## src/rtl/layer4_out_buffer.sv

```systemverilog
// Ping-pong frame buffer between the layer-4 ReLU outputs and the layer-5 x input.
// Optional status outputs (err_o, frame_cnt_o) are built when OBUF_STATUS_EN is defined.
module layer4_out_buffer #(
  parameter int DATA_W = 8,
  parameter int LANES  = 32,
  localparam int ADDR_W = $clog2(2 * LANES)
) (
  input  logic                    clk_i,
  input  logic                    rstn_i,
  input  logic                    wr_lo_i,
  input  logic                    wr_hi_i,
  input  logic [LANES*DATA_W-1:0] wr_data_i,
  input  logic                    rd_en_i,
  input  logic [ADDR_W-1:0]       rd_addr_i,
  input  logic                    rd_done_i,
  output logic [DATA_W-1:0]       rd_data_o,
  output logic                    rd_valid_o,
  output logic                    frame_rdy_o,
  output logic                    full_o
`ifdef OBUF_STATUS_EN
  ,
  output logic                    err_o,
  output logic [15:0]             frame_cnt_o
`endif
);

  typedef enum logic [1:0] {
    ST_EMPTY = 2'd0,
    ST_HALF  = 2'd1,
    ST_FULL  = 2'd2
  } status_e;

  status_e status_q [2];
  status_e status_d [2];
  logic    wr_sel_q, wr_sel_d;
  logic    rd_sel_q, rd_sel_d;
  logic    full_q, full_d;
  logic    frame_rdy_q, frame_rdy_d;
  logic    rd_valid_q, rd_valid_d;
  logic [DATA_W-1:0] rd_data_q, rd_data_d;

  logic wr_lo_en;
  logic wr_hi_en;
  logic err_evt;
  logic done_acc;

  logic [DATA_W-1:0] wr_lane [LANES];
  logic [DATA_W-1:0] mem [2][2*LANES];

  for (genvar gi = 0; gi < LANES; gi++) begin : g_lane
    assign wr_lane[gi] = wr_data_i[gi*DATA_W +: DATA_W];
  end

  always_comb begin
    status_d    = status_q;
    wr_sel_d    = wr_sel_q;
    rd_sel_d    = rd_sel_q;
    wr_lo_en    = 1'b0;
    wr_hi_en    = 1'b0;
    err_evt     = 1'b0;
    done_acc    = 1'b0;
    rd_valid_d  = rd_en_i;
    rd_data_d   = rd_data_q;

    // full_q is consistent with status_q[wr_sel_q], so the write bank is never FULL here
    if (wr_lo_i || wr_hi_i) begin
      if (full_q) begin
        err_evt = 1'b1;
      end else if (wr_lo_i && wr_hi_i) begin
        wr_lo_en           = 1'b1;
        wr_hi_en           = 1'b1;
        status_d[wr_sel_q] = ST_FULL;
        wr_sel_d           = ~wr_sel_q;
      end else if (wr_lo_i) begin
        wr_lo_en           = 1'b1;
        status_d[wr_sel_q] = ST_HALF;
      end else if (status_q[wr_sel_q] == ST_HALF) begin
        wr_hi_en           = 1'b1;
        status_d[wr_sel_q] = ST_FULL;
        wr_sel_d           = ~wr_sel_q;
      end else begin
        err_evt = 1'b1;
      end
    end

    if (rd_done_i && frame_rdy_q) begin
      done_acc           = 1'b1;
      status_d[rd_sel_q] = ST_EMPTY;
      rd_sel_d           = ~rd_sel_q;
    end

    // Derived from next-state so a simultaneous complete+release never flashes full
    full_d      = (status_d[wr_sel_d] == ST_FULL);
    frame_rdy_d = (status_d[rd_sel_d] == ST_FULL);

    if (rd_en_i) begin
      rd_data_d = frame_rdy_q ? mem[rd_sel_q][rd_addr_i] : '0;
    end
  end

  always_ff @(posedge clk_i or negedge rstn_i) begin
    if (!rstn_i) begin
      status_q[0] <= ST_EMPTY;
      status_q[1] <= ST_EMPTY;
      wr_sel_q    <= 1'b0;
      rd_sel_q    <= 1'b0;
      full_q      <= 1'b0;
      frame_rdy_q <= 1'b0;
      rd_valid_q  <= 1'b0;
      rd_data_q   <= '0;
    end else begin
      status_q[0] <= status_d[0];
      status_q[1] <= status_d[1];
      wr_sel_q    <= wr_sel_d;
      rd_sel_q    <= rd_sel_d;
      full_q      <= full_d;
      frame_rdy_q <= frame_rdy_d;
      rd_valid_q  <= rd_valid_d;
      rd_data_q   <= rd_data_d;
    end
  end

  // Frame storage survives reset; only the bank bookkeeping is cleared
  always_ff @(posedge clk_i) begin
    if (wr_lo_en) begin
      for (int k = 0; k < LANES; k++) begin
        mem[wr_sel_q][k] <= wr_lane[k];
      end
    end
    if (wr_hi_en) begin
      for (int k = 0; k < LANES; k++) begin
        mem[wr_sel_q][LANES + k] <= wr_lane[k];
      end
    end
  end

  assign rd_data_o   = rd_data_q;
  assign rd_valid_o  = rd_valid_q;
  assign frame_rdy_o = frame_rdy_q;
  assign full_o      = full_q;

`ifdef OBUF_STATUS_EN
  logic        err_q, err_d;
  logic [15:0] frame_cnt_q, frame_cnt_d;

  always_comb begin
    err_d       = err_q | err_evt;
    frame_cnt_d = done_acc ? frame_cnt_q + 16'd1 : frame_cnt_q;
  end

  always_ff @(posedge clk_i or negedge rstn_i) begin
    if (!rstn_i) begin
      err_q       <= 1'b0;
      frame_cnt_q <= '0;
    end else begin
      err_q       <= err_d;
      frame_cnt_q <= frame_cnt_d;
    end
  end

  assign err_o       = err_q;
  assign frame_cnt_o = frame_cnt_q;
`else
  logic unused_status;
  assign unused_status = err_evt ^ done_acc;
`endif

endmodule

```

## config.mk

```make
export PLATFORM = asap7
export DESIGN_NAME = layer4_out_buffer
export DESIGN_NICKNAME = d
export VERILOG_FILES = /design/src/rtl/layer4_out_buffer.sv
export SDC_FILE = /design/constraint.sdc
export NUM_CORES = 1
export LEC_CHECK = 0
export CAP_MARGIN = 20
export CORE_AREA = 1 1 36.5 36.7
export CORNER = TC
export CTS_CLUSTER_DIAMETER = 8
export DETAILED_ROUTE_END_ITERATION = 16
export DIE_AREA = 0 0 37.5 37.7
export DONT_BUFFER_PORTS = 1
export PLACE_DENSITY = 0.75
export SLEW_MARGIN = 20
export SYNTH_ARGS = -nofsm -noshare
export SYNTH_HDL_FRONTEND = slang
export SYNTH_SLANG_ARGS = --single-unit
export TNS_END_PERCENT = 20
```

## constraint.sdc

```tcl
# times in ps, capacitances in fF
create_clock -name clk_i -period 330 [get_ports clk_i]
set_input_delay 33 -clock clk_i [delete_from_list [all_inputs] [get_ports clk_i]]
set_output_delay 33 -clock clk_i [all_outputs]
set_load 1 [all_outputs]
```

==> out/results.txt, run 1 <==
outcome -> finished with violations
violated checks -> negative setup slack
total grt overflow -> 0
Hold Vio Cnt, Final -> 0
initial DRC count -> 1492
CTS tree -> built
Die Footprint -> 1410 um2
Fin Setup TNS -> -653 ps
DRC Markers -> 0
final WL -> 19400 um
routed vias -> 54698
dpl ws -> -67.1 ps
final period utilization -> 125%
# nets final -> 6893
CTS root buf -> BUFx8
critical path type -> reg2reg
Pwr Density -> 24800 nW/um2
syn avg cell area -> 0.131 um2
Final Slew Violations -> 0
Max-Cap Viols -> 0
Hold Crit Depth -> 4
Clock Path Buffers -> 3
width of the die -> 37.5 um
CTS H-Tree Depth -> 2
M3 WL -> 9640 um
post-detail-place hpwl -> 11600 um
worst slew margin relative to its limit -> 31.8%
Post-Syn Area -> 686 um2
DR top layer -> M6
minimum clock period after layout -> 413 ps
Worst Skew -> 15.5 ps
vias in the first global route -> 46497
post-synthesis register bit count -> 1041
routed length on M4 -> 2630 um
ant diodes -> 0
Crit. End Element -> register
Via density -> 7.81
Port Buf Inserts -> 0
Syn-to-layout area delta -> 22.0%
Pleak -> 707 nW
Register-to-Register Path Depth -> 10
worst setup margin -> -82.9 ps
core area -> 1250 um2
CP startpoint kind -> register
Initial Utilization -> 54.8%
reg2reg end -> rd_data_o[2]
Ys Warns -> 1
post-synthesis sequential area ratio -> 44.5%
largest net degree at the start of global routing -> 133
Detailed Routing Iterations Pass 1 -> 5
filler cell count -> 5515
Final GP Congestion -> 0.589
commonest non-fill, non-tap cell in the layout -> BUFx2
Skew-Pair Late Insertion Delay -> 117 ps
Crit Path Max Fanout -> 48
HP Class -> in2reg
first-pass GRT wire length -> 27000 um
Hold Startpoint -> rd_addr_i[5]
antenna-violating nets left -> 0
maximum vdd drop -> 10.8 mV
Total GRT Usage -> 15.1%
Multi-input gate area -> 335 um2
unrepaired setup endpoints after global routing -> yes
synthesized instance count -> 5221
commonest non-fill, non-tap cells in the layout -> BUFx2 (1522), AO21x1 (1100), DFFHQNx1 (1024), NOR2x1 (919), OA211x2 (319)
FP Rows -> 131
Most used DFF post-synth -> DFFHQNx1
Register-to-Register Setup Slack -> -83 ps
TritonCTS Sinks -> 1041
Final Setup Violations -> 32
die height -> 37.7 um
Ports -> 279
sequential cell area -> 305 um2
WP data arrival -> 512 ps
Clock transition at path regs -> 15 ps
Slew @ Worst Pin -> 218 ps
Async S/R FF share, synth -> 1.63%
Max Fclk -> 2.42 GHz
Critical R2R Launch -> rd_sel_q
share of cells above drive strength 1 -> 40.4%
Req. time, crit path -> 429 ps
M2 Wirelength -> 6560 um
post-synthesis cell type count -> 35
Worst Hold Endpoint -> rd_data_o[4]
Inserted Clock Buffers -> 61
Avg WL per Cell -> 2.77 um
worst max path at each step:
stage	depth (start not counted)	end	from	slack, ps
after floorplan	10	rd_data_o[5]	rd_sel_q	-2
after global placement	10	rd_data_o[6]	rd_sel_q	-76
after detailed placement	10	rd_data_o[6]	rd_sel_q	-67
after CTS	11	rd_data_o[6]	rd_sel_q	-62
after global routing	11	rd_data_o[6]	rd_sel_q	-86
final	10	rd_data_o[2]	rd_sel_q	-83
worst max-delay path: stages, from the launching register on:
cell	delay, ps
DFFASRHQNx1	61
BUFx6f	25
BUFx6f	26
BUFx10	36
NAND2x1	18
OA211x2	42
OA21x2	29
OA221x2	39
OR3x1	38
OA211x2	39
AO22x2	25
cells by family after synthesis:
group                     count (synthesis)  synth area share [%]
buffers and inverters                   696                  6.72
DFF                                    1041                  44.5
xor gates and xnor gates                  2                0.0467
and+or+nand+nor                        1683                  21.6
AOI/OAI and AO/OA                      1798                  27.1
other                                     1               0.00637
layout make-up:
| cell class | count | area share, % |
|---|---|---|
| repair buffers | 1755 | 17.4 |
| multi-input cells | 3483 | 40.1 |
| tie cells | 17 | 0.0888 |
| flip-flops and latches | 1041 | 36.4 |
| clock buffers | 90 | 2.83 |
| repair inverters | 3 | 0.0383 |
| clock inverters | 22 | 0.538 |
| inverters | 263 | 1.41 |
| well taps | 328 | 1.14 |
registers in the layout, summed over array words and instances, names as in the netlist:
register / cells
full_o: 1
rd_valid_o: 1
rd_data_o: 8
wr_sel_q: 1
rd_sel_q: 1
frame_rdy_o: 1
mem: 1024
status_q: 4
through the flow:
stage                     hold slack [ps]  power (W)  cells  util (%)  instance area [um2]
final                                6.54     0.0207   7002      66.8                  837
after global routing                0.316     0.0212   7002      66.8                  837
after CTS                            -104     0.0202   6577      64.1                  803
after detailed placement             13.7     0.0165   5348      55.1                  691
after global placement               13.8     0.0165   5348      55.1                  691
after floorplan                      11.8     0.0156   5237         -                  688
synthesized netlist by cell type (6+ instances only):
cell type	count	area, um2
DFFHQNx1	1024	299
OA211x2	319	37.2
INVx1	261	11.4
AO22x2	8	1.17
BUFx12f	6	1.57
NAND2x1	267	23.4
OR2x2	198	17.3
OAI21x1	133	15.5
BUFx4f	6	0.700
AO221x1	65	9.48
OA221x2	25	5.83
OR3x1	12	1.05
BUFx6f	15	2.19
AOI211x1	66	11.5
OA21x2	65	6.63
AND2x2	184	16.1
BUFx3	36	3.15
AO21x1	1100	96.2
AND3x1	24	2.10
NOR2x1	922	80.7
OR5x1	8	0.933
DFFASRHQNx1	17	6.44
AND4x1	8	0.816
OR4x1	60	6.12
BUFx2	370	27.0
power by group:
group          internal [W]  total, W  switching (W)
registers           0.00723   0.00861        0.00138
logic               0.00489   0.00912        0.00424
clock network       0.00156   0.00300        0.00144
total                0.0137    0.0207        0.00705
per-layer routing:
layer / track usage [%] / up-vias
M1: - / 20401
M2: 35.8 / 29341
M3: 30.9 / 4506
M4: 3.81 / 446
M5: 3.01 / 4
M6: 0 / 0
M7: 0 / -
timing repair:
action / CTS / global route
setup buffers: 10 / 5
gates cloned: 10 / 4
hold buffers: 1097 / 416
endpoints found under the hold margin: 1058 / 397
endpoints found under the setup margin: 9 / 158
pin swaps: 11 / 24
resized for setup: 39 / 37
Note: power is estimated with default switching activity, not from simulation.
==> run 2: changes to the inputs <==
BUFFER_PORTS_ARGS = -buffer_cell BUFx2_ASAP7_75t_R   (was default)
DONT_BUFFER_PORTS = default   (was 1)
PLACE_DENSITY = 0.77   (was 0.75)
TNS_END_PERCENT = default   (was 20)
==> run 2 against run 1 <==
  * The run still ends with negative setup slack unresolved
  * Wire length down 0.12%
  * Count of clock-buffer cells in the layout fell by 1
  * Sequential share of layout area shrank 0.68 points
  * Critical endpoint is now rd_data_o[1]
  * Largest cell class unchanged
==> out/results.txt, run 2 (same netlist as run 1, synthesis figures left out) <==
Final Slew Violations -> 0
Largest Register -> mem
die height -> 37.7 um
Register-to-Register Path Depth -> 10
Pwr Density -> 24700 nW/um2
sequential cell area -> 305 um2
violated checks -> negative setup slack
Syn-to-layout area delta -> 24.3%
Req. time, crit path -> 429 ps
ant diodes -> 0
Inserted Clock Buffers -> 59
first-pass GRT wire length -> 27700 um
Slew @ Worst Pin -> 141 ps
HP Class -> in2reg
commonest non-fill, non-tap cell in the layout -> BUFx2
Worst Skew -> 13.3 ps
CTS H-Tree Depth -> 2
Die Footprint -> 1410 um2
total grt overflow -> 0
width of the die -> 37.5 um
Pleak -> 737 nW
Skew-Pair Late Insertion Delay -> 116 ps
routed vias -> 55456
Hold Vio Cnt, Final -> 0
initial DRC count -> 1400
Initial Utilization -> 54.8%
Critical-path top delay cell -> DFFASRHQNx1
worst slew margin relative to its limit -> 55.8%
Hold Crit Depth -> 5
CTS root buf -> BUFx8
minimum clock period after layout -> 406 ps
Crit Path Max Fanout -> 36
CP cell instances -> BUFx3, BUFx3, BUFx10, NAND2x1, OA211x2, OA21x2, OA221x2, AO21x1, OA211x2, AO22x2
Final GP Congestion -> 0.602
WP data arrival -> 505 ps
maximum vdd drop -> 8.61 mV
unrepaired setup endpoints after global routing -> yes
Total GRT Usage -> 15.4%
# nets final -> 6983
Inst Count DP -> 5704
core area -> 1250 um2
slowest cell delay on critical path -> 64 ps
filler cell count -> 5448
max FFs per register -> 1024
CTS tree -> built
antenna-violating nets left -> 0
DRC Markers -> 0
Max-Cap Viols -> 0
post-detail-place hpwl -> 12300 um
Final Setup Violations -> 53
final WL -> 19300 um
Ports -> 279
Avg WL per Cell -> 2.73 um
Clock Path Buffers -> 3
Multi-input gate area -> 336 um2
Via density -> 7.82
Clock transition at path regs -> 18 ps
commonest non-fill, non-tap cells in the layout -> BUFx2 (1509), AO21x1 (1100), DFFHQNx1 (1024), NOR2x1 (905), OA211x2 (319)
TritonCTS Sinks -> 1041
worst hold margin -> 5.24 ps
Detailed Routing Iterations Pass 1 -> 5
largest net degree at the start of global routing -> 84
FP Rows -> 131
critical path type -> reg2reg
Port Buf Inserts -> 278
outcome -> finished with violations
Max Fclk -> 2.46 GHz
final period utilization -> 123%
worst setup margin -> -76.5 ps
CP startpoint kind -> register
vias in the first global route -> 48350
non-filler instance count after layout -> 7091
Crit. End Element -> register
share of cells above drive strength 1 -> 41.4%
run 2: power by group:
| group | internal (W) | switching (W) |
|---|---|---|
| sequential | 0.00723 | 0.00140 |
| clock | 0.00157 | 0.00143 |
| combinational | 0.00509 | 0.00430 |
| total | 0.0139 | 0.00713 |
run 2: metrics by stage:
stage / power [W] / utilization (%) / setup TNS (ps) / instance area, um2 / setup WS (ps)
6_report: 0.0210 / 68.1 / -760 / 853 / -76.5
5_1_grt: 0.0215 / 68.1 / -975 / 853 / -70.2
4_1_cts: 0.0204 / 66.6 / -404 / 835 / -55.4
3_5_place_dp: 0.0168 / 57.5 / -369 / 720 / -50.0
3_3_place_gp: 0.0167 / 57.5 / -360 / 720 / -49.4
2_1_floorplan: 0.0157 / - / -8.09 / 688 / -1.62
run 2: repair_timing:
item,4_1_cts,5_1_grt
pin swaps,0,21
endpoints found under the setup margin,21,179
setup buffers,4,16
hold buffers,1164,71
endpoints found under the hold margin,1058,81
resized for setup,17,146
gates cloned,0,25
run 2: path summary, 6_finish.rpt:
check                            startpoint      endpoint  slack [ps]
max in group asynchronous            rstn_i  rd_data_o[7]         288
worst max-delay path               rd_sel_q  rd_data_o[1]         -76
min in group asynchronous            rstn_i   status_q[3]          11
worst max register to register     rd_sel_q  rd_data_o[1]         -76
worst min register to register  mem[1][454]   mem[1][454]          65
worst min-delay path              rd_done_i   status_q[2]           5
run 2: metal layers:
metal	track usage, %	wire length (um)
M2	36.5	6460
M3	31.4	9480
M4	3.90	2810
M5	3.28	581
M6	0	3
M7	0	0
run 2: layout make-up:
cell class | count | share of cell area, %
multi-input combinational | 3483 | 39.4
inverter | 263 | 1.38
clock buffer | 89 | 2.81
clock inverter | 20 | 0.508
sequential | 1041 | 35.8
tie | 17 | 0.0872
timing repair inverter | 1 | 0.0137
tap | 328 | 1.12
timing repair buffer | 1849 | 18.9
run 2: worst max-delay path: cells and delay by family (launching register included):
family | cells | cell delay [ps]
compound gates | 6 | 198
buf+inv | 3 | 86
flops | 1 | 64
simple gates | 1 | 17
==> run 3: changes to the inputs <==
PLACE_DENSITY = 0.74   (was 0.77)
clock period = 500 ps   (was 330 ps; I/O delays follow)
==> run 3 against run 2 <==
  * Non-clock buffer count decreased by 720
  * The flow now finishes without violations
  * Largest power group is now sequential cells
  * Wire length down 11%
  * Die area unchanged
  * Cell area down 8.6%
  * Final cell count down 10%
  * Register-to-register slack improved by 120 ps
  * Clock skew is 2.5 ps lower
  * Critical path depth fell by 2
  * Critical path type unchanged
  * Sequential share of layout area increased by 3.4 points
  * Count of clock-buffer cells in the layout grew 1
==> out/results.txt, run 3 (same netlist as run 1, synthesis figures left out) <==
Ports -> 279
Clock transition at path regs -> 17 ps
Register-to-Register Path Depth -> 8
post-cts sizing count -> 0
routed vias -> 50144
Final GP Congestion -> 0.587
CTS tree -> built
initial DRC count -> 1428
die height -> 37.7 um
Largest Register -> mem
width of the die -> 37.5 um
Slew @ Worst Pin -> 239 ps
Max Fclk -> 2.17 GHz
total grt overflow -> 0
Skew-Pair Late Insertion Delay -> 106 ps
Post-CTS Setup Bufs -> 0
commonest non-fill, non-tap cell in the layout -> AO21x1
largest net degree at the start of global routing -> 98
Critical R2R Launch -> wr_sel_q
unrepaired setup endpoints after global routing -> no
Initial Utilization -> 54.8%
Worst Skew -> 10.9 ps
CTS H-Tree Depth -> 3
Detailed Routing Iterations Pass 1 -> 7
crit path launch -> wr_sel_q
Hold Vio Cnt, Final -> 0
Pwr Density -> 16700 nW/um2
final WL -> 17100 um
# hold bufs at CTS -> 751
share of cells above drive strength 1 -> 34.1%
Final Slew Violations -> 0
Power Total -> 0.0130 W
maximum vdd drop -> 6.07 mV
ant diodes -> 0
antenna-violating nets left -> 0
Crit Path Max Fanout -> 97
Port Buf Inserts -> 278
outcome -> finished, final reports clean
Max-Cap Viols -> 0
Inserted Clock Buffers -> 66
max FFs per register -> 1024
Register-to-Register Setup Slack -> 39 ps
TritonCTS Sinks -> 1041
Pleak -> 636 nW
Via density -> 7.86
crit path capture -> mem[1][25]
worst slew margin relative to its limit -> 25.3%
first-pass GRT wire length -> 25500 um
CP cell instances -> NOR2x1, AO32x1, OA211x2, AND2x2, BUFx24, NOR2x1, AO21x1, BUFx2
minimum clock period after layout -> 461 ps
post-detail-place hpwl -> 10900 um
Total GRT Usage -> 14.2%
# nets final -> 6269
Final Setup Violations -> 0
Critical-path top delay cell -> AND2x2
commonest non-fill, non-tap cells in the layout -> AO21x1 (1100), BUFx2 (1037), DFFHQNx1 (1024), NOR2x1 (922), OA211x2 (319)
Avg WL per Cell -> 2.69 um
HP Class -> in2reg
Fin Setup TNS -> 0 ps
slowest cell delay on critical path -> 87 ps
CP startpoint kind -> register
critical path's most frequent cell -> NOR2x1
Die Footprint -> 1410 um2
final period utilization -> 92.2%
reg2reg end -> mem[1][25]
vias in the first global route -> 44528
FP Rows -> 131
critical path type -> reg2reg
CTS root buf -> BUFx8
Clock Path Buffers -> 3
Req. time, crit path -> 596 ps
core area -> 1250 um2
Syn-to-layout area delta -> 13.6%
DRC Markers -> 0
WP data arrival -> 557 ps
Crit. End Element -> register
[run 3: changes by cell type in the layout (fill, tap and decap cells not counted), moves of 4 or more]
cell,delta
BUFx24,-5
BUFx2,-472
BUFx6f,-58
NOR2x2,-17
BUFx12f,-57
BUFx3,-92
INVx5,+4
BUFx4f,-21
NOR2x1,+17
BUFx10,-7
AND3x2,-5
BUFx4,-9
AND3x1,+5
[run 3: layout make-up]
cell class	instances	area, um2
well taps	328	9.56
clock buffers	90	24.3
multi-input cells	3483	335
fillers	6216	473
tie cells	17	0.744
clock inverters	28	5.02
inverters	263	11.8
flip-flops and latches	1041	305
repair buffers	1129	88.2
[run 3: layer usage]
metal  wire [um]  GRT usage (%)  up-vias
M2          6370           34.5    27425
M3          8250           28.7     3220
M1             -              -    19154
M5           428           2.58        4
M6             1              0        0
M7             0              0        -
M4          2090           3.33      341
[run 3: how the worst min path moves through the flow]
stage	end	slack, ps	depth (start not counted)	from
2_1_floorplan	frame_rdy_o	29	0	rstn_i
3_3_place_gp	status_q[2]	64	1	rstn_i
3_5_place_dp	status_q[2]	63	1	rstn_i
4_1_cts	mem[0][371]	0.006	4	wr_data_i[139]
5_1_grt	mem[1][420]	0.3	4	wr_data_i[92]
6_report	mem[0][307]	6	4	wr_data_i[203]
[run 3: power by group]
| group | total (W) | internal, W | switching [W] |
|---|---|---|---|
| Combinational | 0.00535 | 0.00278 | 0.00257 |
| Clock | 0.00202 | 0.00106 | 0.000961 |
| Sequential | 0.00565 | 0.00478 | 0.000872 |
[run 3: critical path: cells and delay by family (launching register included)]
kind,cells,cell delay [ps]
and+or+nand+nor,3,134
AOI/OAI and AO/OA,3,83
buffers and inverters,2,81
DFF,1,85
[run 3: metrics by stage]
step                instances  utilization (%)  hold slack (ps)  area, um2  worst slack (ps)
detailed placement       5508             55.5             63.2        695              82.2
CTS                      6377             62.2          0.00588        779              80.2
global placement         5508             55.5             63.5        695              84.7
finish                   6379             62.2             6.30        780              39.1
global route             6379             62.2            0.341        780              35.0
floorplan                5237                -             28.8        687               166
